===== config.mk =====
export PLATFORM = asap7
export DESIGN_NAME = mips_multicycle_control
export DESIGN_NICKNAME = d
export VERILOG_FILES = /design/src/rtl/mips_ctrl_pkg.sv /design/src/rtl/mips_multicycle_control.sv
export SDC_FILE = /design/constraint.sdc
export NUM_CORES = 1
export LEC_CHECK = 0
export ABC_AREA = 1
export BUFFER_PORTS_ARGS = -buffer_cell BUFx2_ASAP7_75t_R
export CAP_MARGIN = 20
export CORE_AREA = 3 3 8.4 8.6
export CORNER = TC
export CTS_CLUSTER_DIAMETER = 5
export CTS_CLUSTER_SIZE = 16
export DETAILED_ROUTE_END_ITERATION = 16
export DIE_AREA = 0 0 11.4 11.6
export GPL_TIMING_DRIVEN = 0
export PLACE_DENSITY = 0.8
export SLEW_MARGIN = 10
export SYNTH_ARGS = -nofsm -noshare
export SYNTH_HDL_FRONTEND = slang
export SYNTH_SLANG_ARGS = --single-unit

===== constraint.sdc =====
# times in ps, capacitances in fF
create_clock -name clk -period 300 [get_ports clk]
set_clock_uncertainty 5 [all_clocks]
set_input_delay 45 -clock clk [delete_from_list [all_inputs] [get_ports clk]]
set_output_delay 45 -clock clk [all_outputs]
set_load 2 [all_outputs]

===== src/rtl/mips_ctrl_pkg.sv =====
// Shared encodings for the multi-cycle MIPS main control FSM: opcodes,
// datapath mux codes, state encoding and the packed control word.
package mips_ctrl_pkg;

  localparam logic [5:0] OP_RTYPE = 6'b000000;
  localparam logic [5:0] OP_LW    = 6'b100011;
  localparam logic [5:0] OP_SW    = 6'b101011;
  localparam logic [5:0] OP_BEQ   = 6'b000100;
  localparam logic [5:0] OP_J     = 6'b000010;
  localparam logic [5:0] OP_ADDI  = 6'b001000;

  localparam logic [1:0] ALUOP_ADD   = 2'b00;
  localparam logic [1:0] ALUOP_SUB   = 2'b01;
  localparam logic [1:0] ALUOP_FUNCT = 2'b10;

  localparam logic [1:0] SRCB_B       = 2'b00;
  localparam logic [1:0] SRCB_FOUR    = 2'b01;
  localparam logic [1:0] SRCB_IMM     = 2'b10;
  localparam logic [1:0] SRCB_IMM_SH2 = 2'b11;

  localparam logic [1:0] PCSRC_ALU    = 2'b00;
  localparam logic [1:0] PCSRC_ALUOUT = 2'b01;
  localparam logic [1:0] PCSRC_JUMP   = 2'b10;

  typedef enum logic [3:0] {
    FETCH  = 4'd0,
    DECODE = 4'd1,
    MEMADR = 4'd2,
    MEMRD  = 4'd3,
    MEMWB  = 4'd4,
    MEMWR  = 4'd5,
    EXEC   = 4'd6,
    ALUWB  = 4'd7,
    BRANCH = 4'd8,
    JUMP   = 4'd9,
    ADDIEX = 4'd10,
    ADDIWB = 4'd11
  } state_t;

  typedef struct packed {
    logic       pc_write;
    logic       pc_write_cond;
    logic       iord;
    logic       mem_read;
    logic       mem_write;
    logic       ir_write;
    logic       mem_to_reg;
    logic       reg_dst;
    logic       reg_write;
    logic       alu_src_a;
    logic [1:0] alu_src_b;
    logic [1:0] alu_op;
    logic [1:0] pc_source;
    logic       instr_done;
    logic       illegal_op;
    logic       mem_error;
  } ctrl_t;

  // States that wait on the memory handshake and are guarded by the timeout.
  function automatic logic is_mem_state(input state_t s);
    return (s == FETCH) || (s == MEMRD) || (s == MEMWR);
  endfunction

endpackage


===== src/rtl/mips_multicycle_control.sv =====
// Multi-cycle MIPS main control FSM with memory ready handshake and
// optional wait timeout. Three processes: register, next state, outputs.
module mips_multicycle_control
  import mips_ctrl_pkg::*;
#(
  parameter int MEM_TIMEOUT = 255,
  parameter int TO_W        = 8
) (
  input  logic       clk,
  input  logic       rst_n,
  input  logic [5:0] opcode,
  input  logic       mem_ready,
  output logic       PCWrite,
  output logic       PCWriteCond,
  output logic       IorD,
  output logic       MemRead,
  output logic       MemWrite,
  output logic       IRWrite,
  output logic       MemtoReg,
  output logic       RegDst,
  output logic       RegWrite,
  output logic       ALUSrcA,
  output logic [1:0] ALUSrcB,
  output logic [1:0] ALUOp,
  output logic [1:0] PCSource,
  output logic       instr_done,
  output logic       illegal_op,
  output logic       mem_error,
  output logic [3:0] state_o
);

  localparam bit              TO_EN    = (MEM_TIMEOUT != 0);
  localparam logic [TO_W-1:0] TO_LIMIT = TO_W'(MEM_TIMEOUT);

  state_t          state_reg, state_next;
  logic [TO_W-1:0] cnt_reg, cnt_next;
  logic            mem_wait;
  logic            timeout;
  ctrl_t           ctrl;

  // mem_ready in the same cycle always beats the timeout.
  assign mem_wait = is_mem_state(state_reg) && !mem_ready;
  assign timeout  = TO_EN && mem_wait && (cnt_reg == TO_LIMIT);

  always_ff @(posedge clk) begin
    if (!rst_n) begin
      state_reg <= FETCH;
      cnt_reg   <= '0;
    end else begin
      state_reg <= state_next;
      cnt_reg   <= cnt_next;
    end
  end

  always_comb begin
    state_next = state_reg;
    cnt_next   = '0;
    // Counter only runs while stalled; any transition or handshake clears it.
    if (mem_wait && !timeout) begin
      cnt_next = (&cnt_reg) ? cnt_reg : cnt_reg + 1'b1;
    end
    case (state_reg)
      FETCH: begin
        if (mem_ready) state_next = DECODE;
      end
      DECODE: begin
        case (opcode)
          OP_LW, OP_SW: state_next = MEMADR;
          OP_RTYPE:     state_next = EXEC;
          OP_BEQ:       state_next = BRANCH;
          OP_J:         state_next = JUMP;
          OP_ADDI:      state_next = ADDIEX;
          default:      state_next = FETCH;
        endcase
      end
      MEMADR: state_next = (opcode == OP_LW) ? MEMRD : MEMWR;
      MEMRD: begin
        if (mem_ready)    state_next = MEMWB;
        else if (timeout) state_next = FETCH;
      end
      MEMWR: begin
        if (mem_ready || timeout) state_next = FETCH;
      end
      MEMWB:   state_next = FETCH;
      EXEC:    state_next = ALUWB;
      ALUWB:   state_next = FETCH;
      ADDIEX:  state_next = ADDIWB;
      ADDIWB:  state_next = FETCH;
      BRANCH:  state_next = FETCH;
      JUMP:    state_next = FETCH;
      default: state_next = FETCH;
    endcase
  end

  always_comb begin
    ctrl           = '0;
    ctrl.mem_error = timeout;
    case (state_reg)
      FETCH: begin
        ctrl.mem_read  = 1'b1;
        ctrl.alu_src_b = SRCB_FOUR;
        ctrl.alu_op    = ALUOP_ADD;
        ctrl.pc_source = PCSRC_ALU;
        ctrl.ir_write  = mem_ready;
        ctrl.pc_write  = mem_ready;
      end
      DECODE: begin
        ctrl.alu_src_b = SRCB_IMM_SH2;
        ctrl.alu_op    = ALUOP_ADD;
        case (opcode)
          OP_LW, OP_SW, OP_RTYPE, OP_BEQ, OP_J, OP_ADDI: ;
          default: begin
            ctrl.illegal_op = 1'b1;
            ctrl.instr_done = 1'b1;
          end
        endcase
      end
      MEMADR, ADDIEX: begin
        ctrl.alu_src_a = 1'b1;
        ctrl.alu_src_b = SRCB_IMM;
        ctrl.alu_op    = ALUOP_ADD;
      end
      MEMRD: begin
        ctrl.mem_read = 1'b1;
        ctrl.iord     = 1'b1;
      end
      MEMWB: begin
        ctrl.mem_to_reg = 1'b1;
        ctrl.reg_write  = 1'b1;
        ctrl.instr_done = 1'b1;
      end
      MEMWR: begin
        ctrl.mem_write  = 1'b1;
        ctrl.iord       = 1'b1;
        ctrl.instr_done = mem_ready;
      end
      EXEC: begin
        ctrl.alu_src_a = 1'b1;
        ctrl.alu_src_b = SRCB_B;
        ctrl.alu_op    = ALUOP_FUNCT;
      end
      ALUWB: begin
        ctrl.reg_dst    = 1'b1;
        ctrl.reg_write  = 1'b1;
        ctrl.instr_done = 1'b1;
      end
      ADDIWB: begin
        ctrl.reg_write  = 1'b1;
        ctrl.instr_done = 1'b1;
      end
      BRANCH: begin
        ctrl.alu_src_a     = 1'b1;
        ctrl.alu_src_b     = SRCB_B;
        ctrl.alu_op        = ALUOP_SUB;
        ctrl.pc_write_cond = 1'b1;
        ctrl.pc_source     = PCSRC_ALUOUT;
        ctrl.instr_done    = 1'b1;
      end
      JUMP: begin
        ctrl.pc_write   = 1'b1;
        ctrl.pc_source  = PCSRC_JUMP;
        ctrl.instr_done = 1'b1;
      end
      default: ;
    endcase
  end

  assign PCWrite     = ctrl.pc_write;
  assign PCWriteCond = ctrl.pc_write_cond;
  assign IorD        = ctrl.iord;
  assign MemRead     = ctrl.mem_read;
  assign MemWrite    = ctrl.mem_write;
  assign IRWrite     = ctrl.ir_write;
  assign MemtoReg    = ctrl.mem_to_reg;
  assign RegDst      = ctrl.reg_dst;
  assign RegWrite    = ctrl.reg_write;
  assign ALUSrcA     = ctrl.alu_src_a;
  assign ALUSrcB     = ctrl.alu_src_b;
  assign ALUOp       = ctrl.alu_op;
  assign PCSource    = ctrl.pc_source;
  assign instr_done  = ctrl.instr_done;
  assign illegal_op  = ctrl.illegal_op;
  assign mem_error   = ctrl.mem_error;
  assign state_o     = state_reg;

endmodule


==> out/metrics.yaml, run 1 <==
cp_cell_sequence: "INVx4, NAND2x2, INVx3, AND3x1, BUFx6f, AOI211x1, OAI21x1, BUFx3"
num_rows: 19
path_clk_slew_ps: 20
vias: 1192
hold_ws_ps: 19.2
largest_reg_flops: 8
globalplace.congestion: 0.495
drv_cap: 0
numCtsBuffers: 3
clock.fmax_mhz: 3200
port_buffers: 31
yosysSeqAreaShare_pct: 24.6
ant_nets: 0
grt_pass1_vias: 1149
place_ws_ps: 13.5
synth_area_sq_um: 14.2
finalHoldViolCount: 0
dp_hpwl_microns: 298
relSlewSlack_pct: 84.4
cp_data_required_time_ps: 250
ys_ff_latch: 12
violations: "setup timing"
start_util_pct: 51.9
synth-main-ff-cell: "DFFHQNx1"
cts_sinks: 12
root_buffer: "BUFx2"
grt.overflow.total: 0
rsz0062_at_grt: "true"
syn_inst: 128
timing.final.crit_share_pct: 104
final_nets: 183
grt_pass1_wl_microns: 540
cts_max_level: 1
worst_pin_slew_ps: 49.8
n_antenna_cell: 0
final_layout_size_suffix_gt1_share_pct: 45.3
clock_latency_ps: 40
avgSynthCellArea_sq_um: 0.111
syn_to_final_growth_pct: 34.0
drtIter0Drc: 0
ys_types: 27
p_per_area_nw_per_um2: 5890
track_usage_pct: 3.14
critPathLaunchType: "register"
drc: 0
ys_async_sr_fraction_pct: 0
die-area_sq_um: 132
crit_type: "register to primary output"
status: "finished with violations"
dr.pass1.iters: 1
critPathMaxStageDelay_ps: 76
cts_buffer_depth: 2
cts_tree: "built"
die_y_microns: 11.6
worst-path-max-fanout: 4
hold_class: "input pin to register"
grt_max_degree: 9
die_w_microns: 11.4
finalWirelength_microns: 352
pin_count: 32
slew_violations: 0
ir_drop_v: 0.00445
viasPerCell: 5.68
setup_viol: 4
finalSetupTns_ps: -23.9
coreArea_sq_um: 27.4
layout_setup_ws_ps: -12.2
cp-end-kind: "primary output"
final.min_clock_period_ps: 312
arrival_ps: 262
cpMaxStageDelayCell: "DFFHQNx2"
wire_per_inst_microns: 1.68
synth_nets: 137
leakagePower_uw: 0.0196
yosysWarningCount: 1
Yosys cell counts (4+ instances only):
library cell | instances | area, sq um
AND2x2 | 9 | 0.787
AND3x1 | 6 | 0.525
AO21x1 | 5 | 0.437
AOI21x1 | 7 | 0.816
DFFHQNx1 | 12 | 3.50
INVx1 | 20 | 0.875
NAND2x1 | 16 | 1.40
NOR2x1 | 14 | 1.22
OA21x2 | 4 | 0.408
OAI21x1 | 6 | 0.700
final cells by class:
class,instances,area [sq um]
Multi-Input combinational cell,88,9.39
Fill cell,151,8.35
Sequential cell,12,3.51
Timing Repair Buffer,41,3.24
Inverter,24,1.17
Tap cell,38,1.11
Buffer,4,0.437
Clock buffer,3,0.219
critical path, delay by kind of cell, from the launching register on:
| family | cells | cell delay [ps] |
|---|---|---|
| buffers and inverters | 4 | 69 |
| AO/OA/AOI/OAI | 2 | 34 |
| flip-flops | 1 | 76 |
| AND/OR/NAND/NOR | 2 | 40 |
metal layers:
layer | track usage (%) | routed length (microns) | share of wire (%)
M3 | 6.68 | 176 | 50
M6 | 0 | 0 | 0
M7 | 0 | 0 | 0
M5 | 0.960 | 9 | 2.6
M2 | 5.59 | 124 | 35
M4 | 1.99 | 42 | 12
power by group:
| part | leakage (uW) | switching [uW] | total, uW | internal (uW) |
|---|---|---|---|---|
| clock | 0.000205 | 13.9 | 24.3 | 10.3 |
| combinational | 0.0167 | 20.9 | 38.2 | 17.2 |
| sequential | 0.00269 | 0.949 | 49.9 | 48.9 |
final timing paths:
path / from / to / slack [ps] / depth (start not counted)
hold reg to reg: cnt_reg[7]$_SDFFE_PN0N_ / cnt_reg[7]$_SDFFE_PN0N_ / 52 / 1
setup / recovery: state_o[2]$_SDFFE_PN0P_ / instr_done / -12 / 8
setup reg to reg: state_o[2]$_SDFFE_PN0P_ / cnt_reg[2]$_SDFFE_PN0N_ / 18 / 9
hold / removal: rst_n / state_o[0]$_SDFFE_PN0P_ / 19 / 3
through the flow:
step | utilization (%) | instances | power, uW | instance area (sq um)
finish | 69.5 | 210 | 112 | 19.1
global route | 69.5 | 210 | 116 | 19.1
CTS | 68.9 | 209 | 113 | 18.9
detailed placement | 64.2 | 197 | 88.1 | 17.6
global placement | 64.2 | 197 | 87.5 | 17.6
floorplan | - | 128 | 77.4 | 14.2
cells in the final DEF, fill, tap and decap left out, types with 3 or more instances in the layout:
cell type  synthesis  layout
BUFx3              0      12
AO21x1             5       5
DFFHQNx1          12      11
OAI21x1            6       6
OA21x2             4       4
NAND2x2            2       3
INVx1             20      19
INVx2              2       3
BUFx2              2      33
AND2x2             9       8
AND3x1             6       6
BUFx6f             2       3
NAND2x1           16      15
AOI21x1            7       7
NOR2x1            14      14
cell families after synthesis:
kind of cell              Yosys count  synth area share, %
buffers and inverters              28                 11.2
xor gates and xnor gates            2                 2.25
and+or+nand+nor                    61                 41.9
AOI/OAI and AO/OA                  25                 20.1
DFF                                12                 24.6
what timing repair did:
| item | 4_1_cts | 5_1_grt |
|---|---|---|
| endpoints found under the setup margin | 6 | 6 |
| setup buffers | 9 | 1 |
| pin swaps | 6 | 3 |
| hold buffers | 0 | 0 |
| gates resized for setup | 5 | 3 |
No activity file was read; power rests on OpenSTA's default activity.
==> run 2, diff against run 1 <==
--- a/config.mk
+++ b/config.mk
@@ -10,6 +10,7 @@
 export CAP_MARGIN = 20
 export CORE_AREA = 3 3 8.4 8.6
 export CORNER = TC
+export CTS_BUF_LIST = BUFx16f_ASAP7_75t_R
 export CTS_CLUSTER_DIAMETER = 5
 export CTS_CLUSTER_SIZE = 16
 export DETAILED_ROUTE_END_ITERATION = 16
==> run 2 against run 1 <==
Net effect: the run still ends with setup timing unresolved; final cell count is 1.4% higher; routed wire length grew 1.1%; hold slack better by 8.7 ps; non-clock buffer count up 3; die area unchanged; sequential power grew 2%; utilization increased by 3.5 points; combinational power about the same; count of clock-buffer cells in the layout did not move; global-route usage is 0.087 points higher; flip-flop and latch count stayed put; critical path type unchanged; critical endpoint unchanged; largest cell class unchanged; highest routed layer unchanged.
==> out/metrics.yaml, run 2 (synthesis results as in run 1) <==
die_w_microns: 11.4  # unchanged
seqPwrFrac_pct: 28.6  # -16 points
place_inst: 197  # unchanged
m2_length_microns: 124  # unchanged
wire_per_inst_microns: 1.67  # -0.29%
start_util_pct: 51.9  # unchanged
place_ws_ps: 13.5  # unchanged
finalHoldViolCount: 0  # unchanged
pwr-share-comb_pct: 21.6  # -12 points
arrival_ps: 250  # -12 ps
n_antenna_cell: 0  # unchanged
ant_nets: 0  # unchanged
m3_length_microns: 178  # +1.1%
wl_m4_microns: 42  # unchanged
p_per_area_nw_per_um2: 8870  # +51%
final_nets: 186  # +1.6%
layout_setup_ws_ps: -0.192  # +12.0 ps
viasPerCell: 5.49  # -3.3%
cpMaxStageDelayCell: "DFFHQNx2"
setup_viol: 1  # -3
critPathBufInv: 4  # unchanged
grt_pass1_wl_microns: 552  # +2.2%
cp_data_required_time_ps: 250  # about the same
relSlewSlack_pct: 84.5  # about the same
drtIter0Drc: 10  # +10
dp_hpwl_microns: 298  # unchanged
drv_cap: 0  # unchanged
cts_tree: "built"
cp-end-kind: "primary output"
die-area_sq_um: 132  # unchanged
finish.utilization_pct: 73.0  # +3.5 points
hold_class: "input pin to register"
largest_reg_flops: 8  # unchanged
timing.final.crit_share_pct: 100  # -4.0 points
finalWirelength_microns: 356  # +1.1%
dr.pass1.iters: 2  # +1
path_delay_family: "flip-flops"
worst_pin_slew_ps: 49.6  # -0.162 ps
internal_power_uw: 136  # +78%
crit_type: "register to primary output"
critPathLaunchType: "register"
rsz0062_at_grt: "true"
path_clk_slew_ps: 8  # -12 ps
drc: 0  # unchanged
slew_violations: 0  # unchanged
port_buffers: 31  # unchanged
status: "finished with violations"
worst-path-max-fanout: 4  # unchanged
violations: "setup timing"
grt.overflow.total: 0  # unchanged
hold_ws_ps: 27.9  # +8.71 ps
track_usage_pct: 3.23  # +0.087 points
root_buffer: "BUFx16f"
numCtsBuffers: 3  # unchanged
clock_latency_ps: 35  # -5 ps
die_y_microns: 11.6  # unchanged
vias: 1169  # -1.9%
switching_power_uw: 41.5  # +16%
cts_sinks: 12  # unchanged
pin_count: 32  # unchanged
syn_to_final_growth_pct: 40.8
num_rows: 19  # unchanged
ctsHoldBuffers: 0  # unchanged
swShare_pct: 23.3  # -8.5 points
final_common_cell: "BUFx2"
coreArea_sq_um: 27.4  # unchanged
clkPwrFrac_pct: 49.8  # +28 points
cp_cell_sequence: "INVx4, NAND2x2, INVx3, AND2x4, AOI21x1, INVx1, AOI211x1, OAI21x1, BUFx3"
critPathMaxStageDelay_ps: 68  # -8 ps
final.min_clock_period_ps: 300  # -12.0 ps
globalplace.congestion: 0.495  # unchanged
ir_drop_v: 0.0107  # +140%
cts_buffer_depth: 2  # unchanged
final_layout_size_suffix_gt1_share_pct: 48.0  # +2.7 points
leakagePower_uw: 0.0213  # +9.0%
cts_max_level: 1  # unchanged
stdcell_count: 213  # +1.4%
finalSetupTns_ps: -0.192  # +23.7 ps
grt_max_degree: 9  # unchanged
clock.fmax_mhz: 3330  # +4.0%
grt_pass1_vias: 1181  # +2.8%
layout_common_cells: "32 x BUFx2, 17 x INVx1, 15 x NAND2x1"
[run 2: cell type report]
type / instances / area (sq um)
plain buffers: 3 / 0.292
clock buffers: 3 / 0.962
fillers: 154 / 7.39
inverters: 24 / 1.20
multi-input cells: 88 / 9.40
flip-flops and latches: 12 / 3.51
well taps: 38 / 1.11
repair buffers: 45 / 3.56
[run 2: worst paths after layout]
path / start / end / slack, ps / depth (start not counted)
worst min register to register: cnt_reg[7]$_SDFFE_PN0N_ / cnt_reg[7]$_SDFFE_PN0N_ / 50 / 1
worst min-delay path: rst_n / state_o[0]$_SDFFE_PN0P_ / 28 / 3
worst max-delay path: state_o[2]$_SDFFE_PN0P_ / instr_done / -0.2 / 9
worst max register to register: state_o[2]$_SDFFE_PN0P_ / cnt_reg[2]$_SDFFE_PN0N_ / 29 / 8
[run 2: worst register-to-register path: cells and delay by family (launching register included)]
family / cells / stage delay, ps
and+or+nand+nor: 4 / 109
buffers and inverters: 3 / 55
AOI/OAI and AO/OA: 1 / 16
DFF: 1 / 71
[run 2: stage by stage]
stage               area, sq um  total power (uW)
finish                     20.0               178
global route               20.0               183
CTS                        19.6               179
detailed placement         17.6              88.1
global placement           17.6              87.5
floorplan                  14.2              77.4
[run 2: power by group through the flow]
stage	registers [uW]	logic (uW)	clock network (uW)
5_1_grt	50.9	40.2	92.2
6_report	50.9	38.3	88.5
2_1_floorplan	51.9	25.5	0
4_1_cts	50.8	38.5	89.5
3_5_place_dp	52.0	36.1	0
3_3_place_gp	52.0	35.5	0
[run 2: what timing repair did]
| action | CTS | global route |
|---|---|---|
| gates cloned | 0 | 0 |
| setup buffers | 9 | 5 |
| gates resized for setup | 8 | 1 |
| pin swaps | 6 | 3 |
| setup endpoints to repair | 4 | 4 |
[run 2: per-layer routing]
metal | vias up | share of wire [%] | GRT usage, %
M7 | - | 0 | 0
M6 | 0 | 0 | 0
M5 | 0 | 3.1 | 1.05
M4 | 15 | 12 | 2.08
M3 | 49 | 50 | 6.93
M2 | 604 | 35 | 5.60
M1 | 501 | - | -
==> run 3, diff against run 2 <==
--- a/config.mk
+++ b/config.mk
@@ -17,6 +17,7 @@
 export DIE_AREA = 0 0 11.4 11.6
 export GPL_TIMING_DRIVEN = 0
 export PLACE_DENSITY = 0.8
+export RECOVER_POWER = 25
 export SLEW_MARGIN = 10
 export SYNTH_ARGS = -nofsm -noshare
 export SYNTH_HDL_FRONTEND = slang
==> constraint.sdc (replaced) <==
# times in ps, capacitances in fF
create_clock -name clk -period 300 [get_ports clk]
set_clock_uncertainty 5 [all_clocks]
set_input_delay 60 -clock clk [delete_from_list [all_inputs] [get_ports clk]]
set_output_delay 60 -clock clk [all_outputs]
set_load 2 [all_outputs]
==> run 3 against run 2 <==
Net effect: the run still ends with setup timing unresolved; critical path type unchanged; sequential share of layout area fell by 0.089 points; largest power group unchanged; design area rose by 0.51%; first-iteration DRC count fell by 70%; largest cell class unchanged; clock power barely moved; die area did not move; final cell count rose by 0.47%.
==> out/metrics.yaml, run 3 (synthesis results as in run 1) <==
worst-path-max-fanout: 4  # unchanged
root_buffer: "BUFx16f"
die_w_microns: 11.4  # unchanged
final.min_clock_period_ps: 314  # +14.0 ps
syn_to_final_growth_pct: 41.5
port_buffers: 31  # unchanged
finish.utilization_pct: 73.4  # +0.37 points
hold_class: "input pin to register"
ff2ff_setup_slack_ps: 30  # about the same
leakagePower_uw: 0.0216  # +1.3%
setup_viol: 4  # +3
relSlewSlack_pct: 84.3  # -0.15 points
viasPerCell: 5.52  # +0.55%
ant_nets: 0  # unchanged
cts_tree: "built"
crit_type: "register to primary output"
cp-end-kind: "primary output"
finalHoldViolCount: 0  # unchanged
die_y_microns: 11.6  # unchanged
drv_cap: 0  # unchanged
slew_violations: 0  # unchanged
grt.overflow.total: 0  # unchanged
cp_cell_sequence: "INVx4, NAND2x2, BUFx3, NAND2x1, AOI21x1, INVx1, AOI211x1, OAI21x1, BUFx3"
start_util_pct: 51.9  # unchanged
coreArea_sq_um: 27.4  # unchanged
cts_buffer_depth: 2  # unchanged
critPathLaunchType: "register"
n_antenna_cell: 0  # unchanged
worst_path_most_repeated_cell: "BUFx3"
cts_max_level: 1  # unchanged
clock.fmax_mhz: 3180  # -4.5%
critPathMaxStageDelay_ps: 68  # about the same
layout_setup_ws_ps: -14.2  # -14.0 ps
final_common_cell: "BUFx2"
path_clk_slew_ps: 8  # about the same
final_layout_size_suffix_gt1_share_pct: 48.3  # +0.30 points
die-area_sq_um: 132  # unchanged
grt_pass1_wl_microns: 554  # +0.36%
layout_common_cells: "31 x BUFx2, 17 x INVx1, 16 x BUFx3"
wire_per_inst_microns: 1.70  # +1.5%
final_nets: 187  # +0.54%
globalplace.congestion: 0.495  # unchanged
cp_data_required_time_ps: 235  # -15 ps
pin_count: 32  # unchanged
cpMaxStageDelayCell: "DFFHQNx2"
arrival_ps: 249  # about the same
ctsHoldBuffers: 0  # unchanged
clock_latency_ps: 35  # about the same
drtIter0Drc: 3  # -7
finalSetupTns_ps: -34.7  # -34.5 ps
cts_sinks: 12  # unchanged
drc: 0  # unchanged
timing.final.crit_share_pct: 105  # +4.7 points
dr.pass1.iters: 3  # +1
p_per_area_nw_per_um2: 8840  # -0.32%
violations: "setup timing"
rsz0062_at_grt: "true"
finalWirelength_microns: 363  # +2.0%
track_usage_pct: 3.23  # +0.0051 points
largest_reg_flops: 8  # unchanged
worst_pin_slew_ps: 50.1  # +0.487 ps
grt_pass1_vias: 1183  # +0.17%
dp_hpwl_microns: 298  # unchanged
vias: 1181  # +1.0%
grt_max_degree: 9  # unchanged
numCtsBuffers: 3  # unchanged
ir_drop_v: 0.0108  # +0.24%
num_rows: 19  # unchanged
status: "finished with violations"
run 3: stage by stage:
stage	power [uW]	instances	hold slack, ps	worst slack, ps	instance area, sq um
after floorplan	77.4	128	48.5	24.4	14.2
after global placement	87.5	197	49.8	2.02	17.6
after detailed placement	88.1	197	52.0	-1.50	17.6
after CTS	179	209	42.5	-14.9	19.7
after global routing	184	214	42.1	-24.4	20.1
final	178	214	42.6	-14.2	20.1
run 3: timing repair:
item | 4_1_cts | 5_1_grt
setup endpoints to repair | 6 | 6
gates resized for setup | 9 | 1
pin swaps | 6 | 2
setup buffers | 10 | 5
run 3: per-layer routing:
layer | routed length, microns | GRT usage [%]
M7 | 0 | 0
M4 | 46 | 2.08
M6 | 0 | 0
M3 | 182 | 6.91
M5 | 12 | 1.05
M2 | 121 | 5.65
run 3: area by class of cell:
type | instances | area, sq um
sequential | 12 | 3.51
buffer | 3 | 0.292
fill | 145 | 7.29
timing repair buffer | 46 | 3.66
tap | 38 | 1.11
inverter | 24 | 1.20
clock buffer | 3 | 0.962
multi-input combinational | 88 | 9.40
run 3: final timing paths:
kind | depth (start not counted) | startpoint | endpoint
setup / recovery | 9 | state_o[2]$_SDFFE_PN0P_ | instr_done
hold / removal | 3 | rst_n | state_o[0]$_SDFFE_PN0P_
setup reg to reg | 8 | state_o[2]$_SDFFE_PN0P_ | cnt_reg[2]$_SDFFE_PN0N_
hold reg to reg | 1 | cnt_reg[7]$_SDFFE_PN0N_ | cnt_reg[7]$_SDFFE_PN0N_
run 3: report_power, final:
| part | leakage [uW] | switching, uW | total, uW | internal (uW) |
|---|---|---|---|---|
| clock network | 0.00153 | 19.8 | 88.7 | 68.9 |
| logic | 0.0174 | 21.1 | 38.5 | 17.3 |
| registers | 0.00269 | 0.935 | 50.9 | 49.9 |
| total | 0.0216 | 41.8 | 178 | 136 |
run 3: critical path, delay by kind of cell, from the launching register on:
kind	cells	cell delay, ps
buf+inv	4	70
flops	1	68
compound gates	3	49
simple gates	2	25
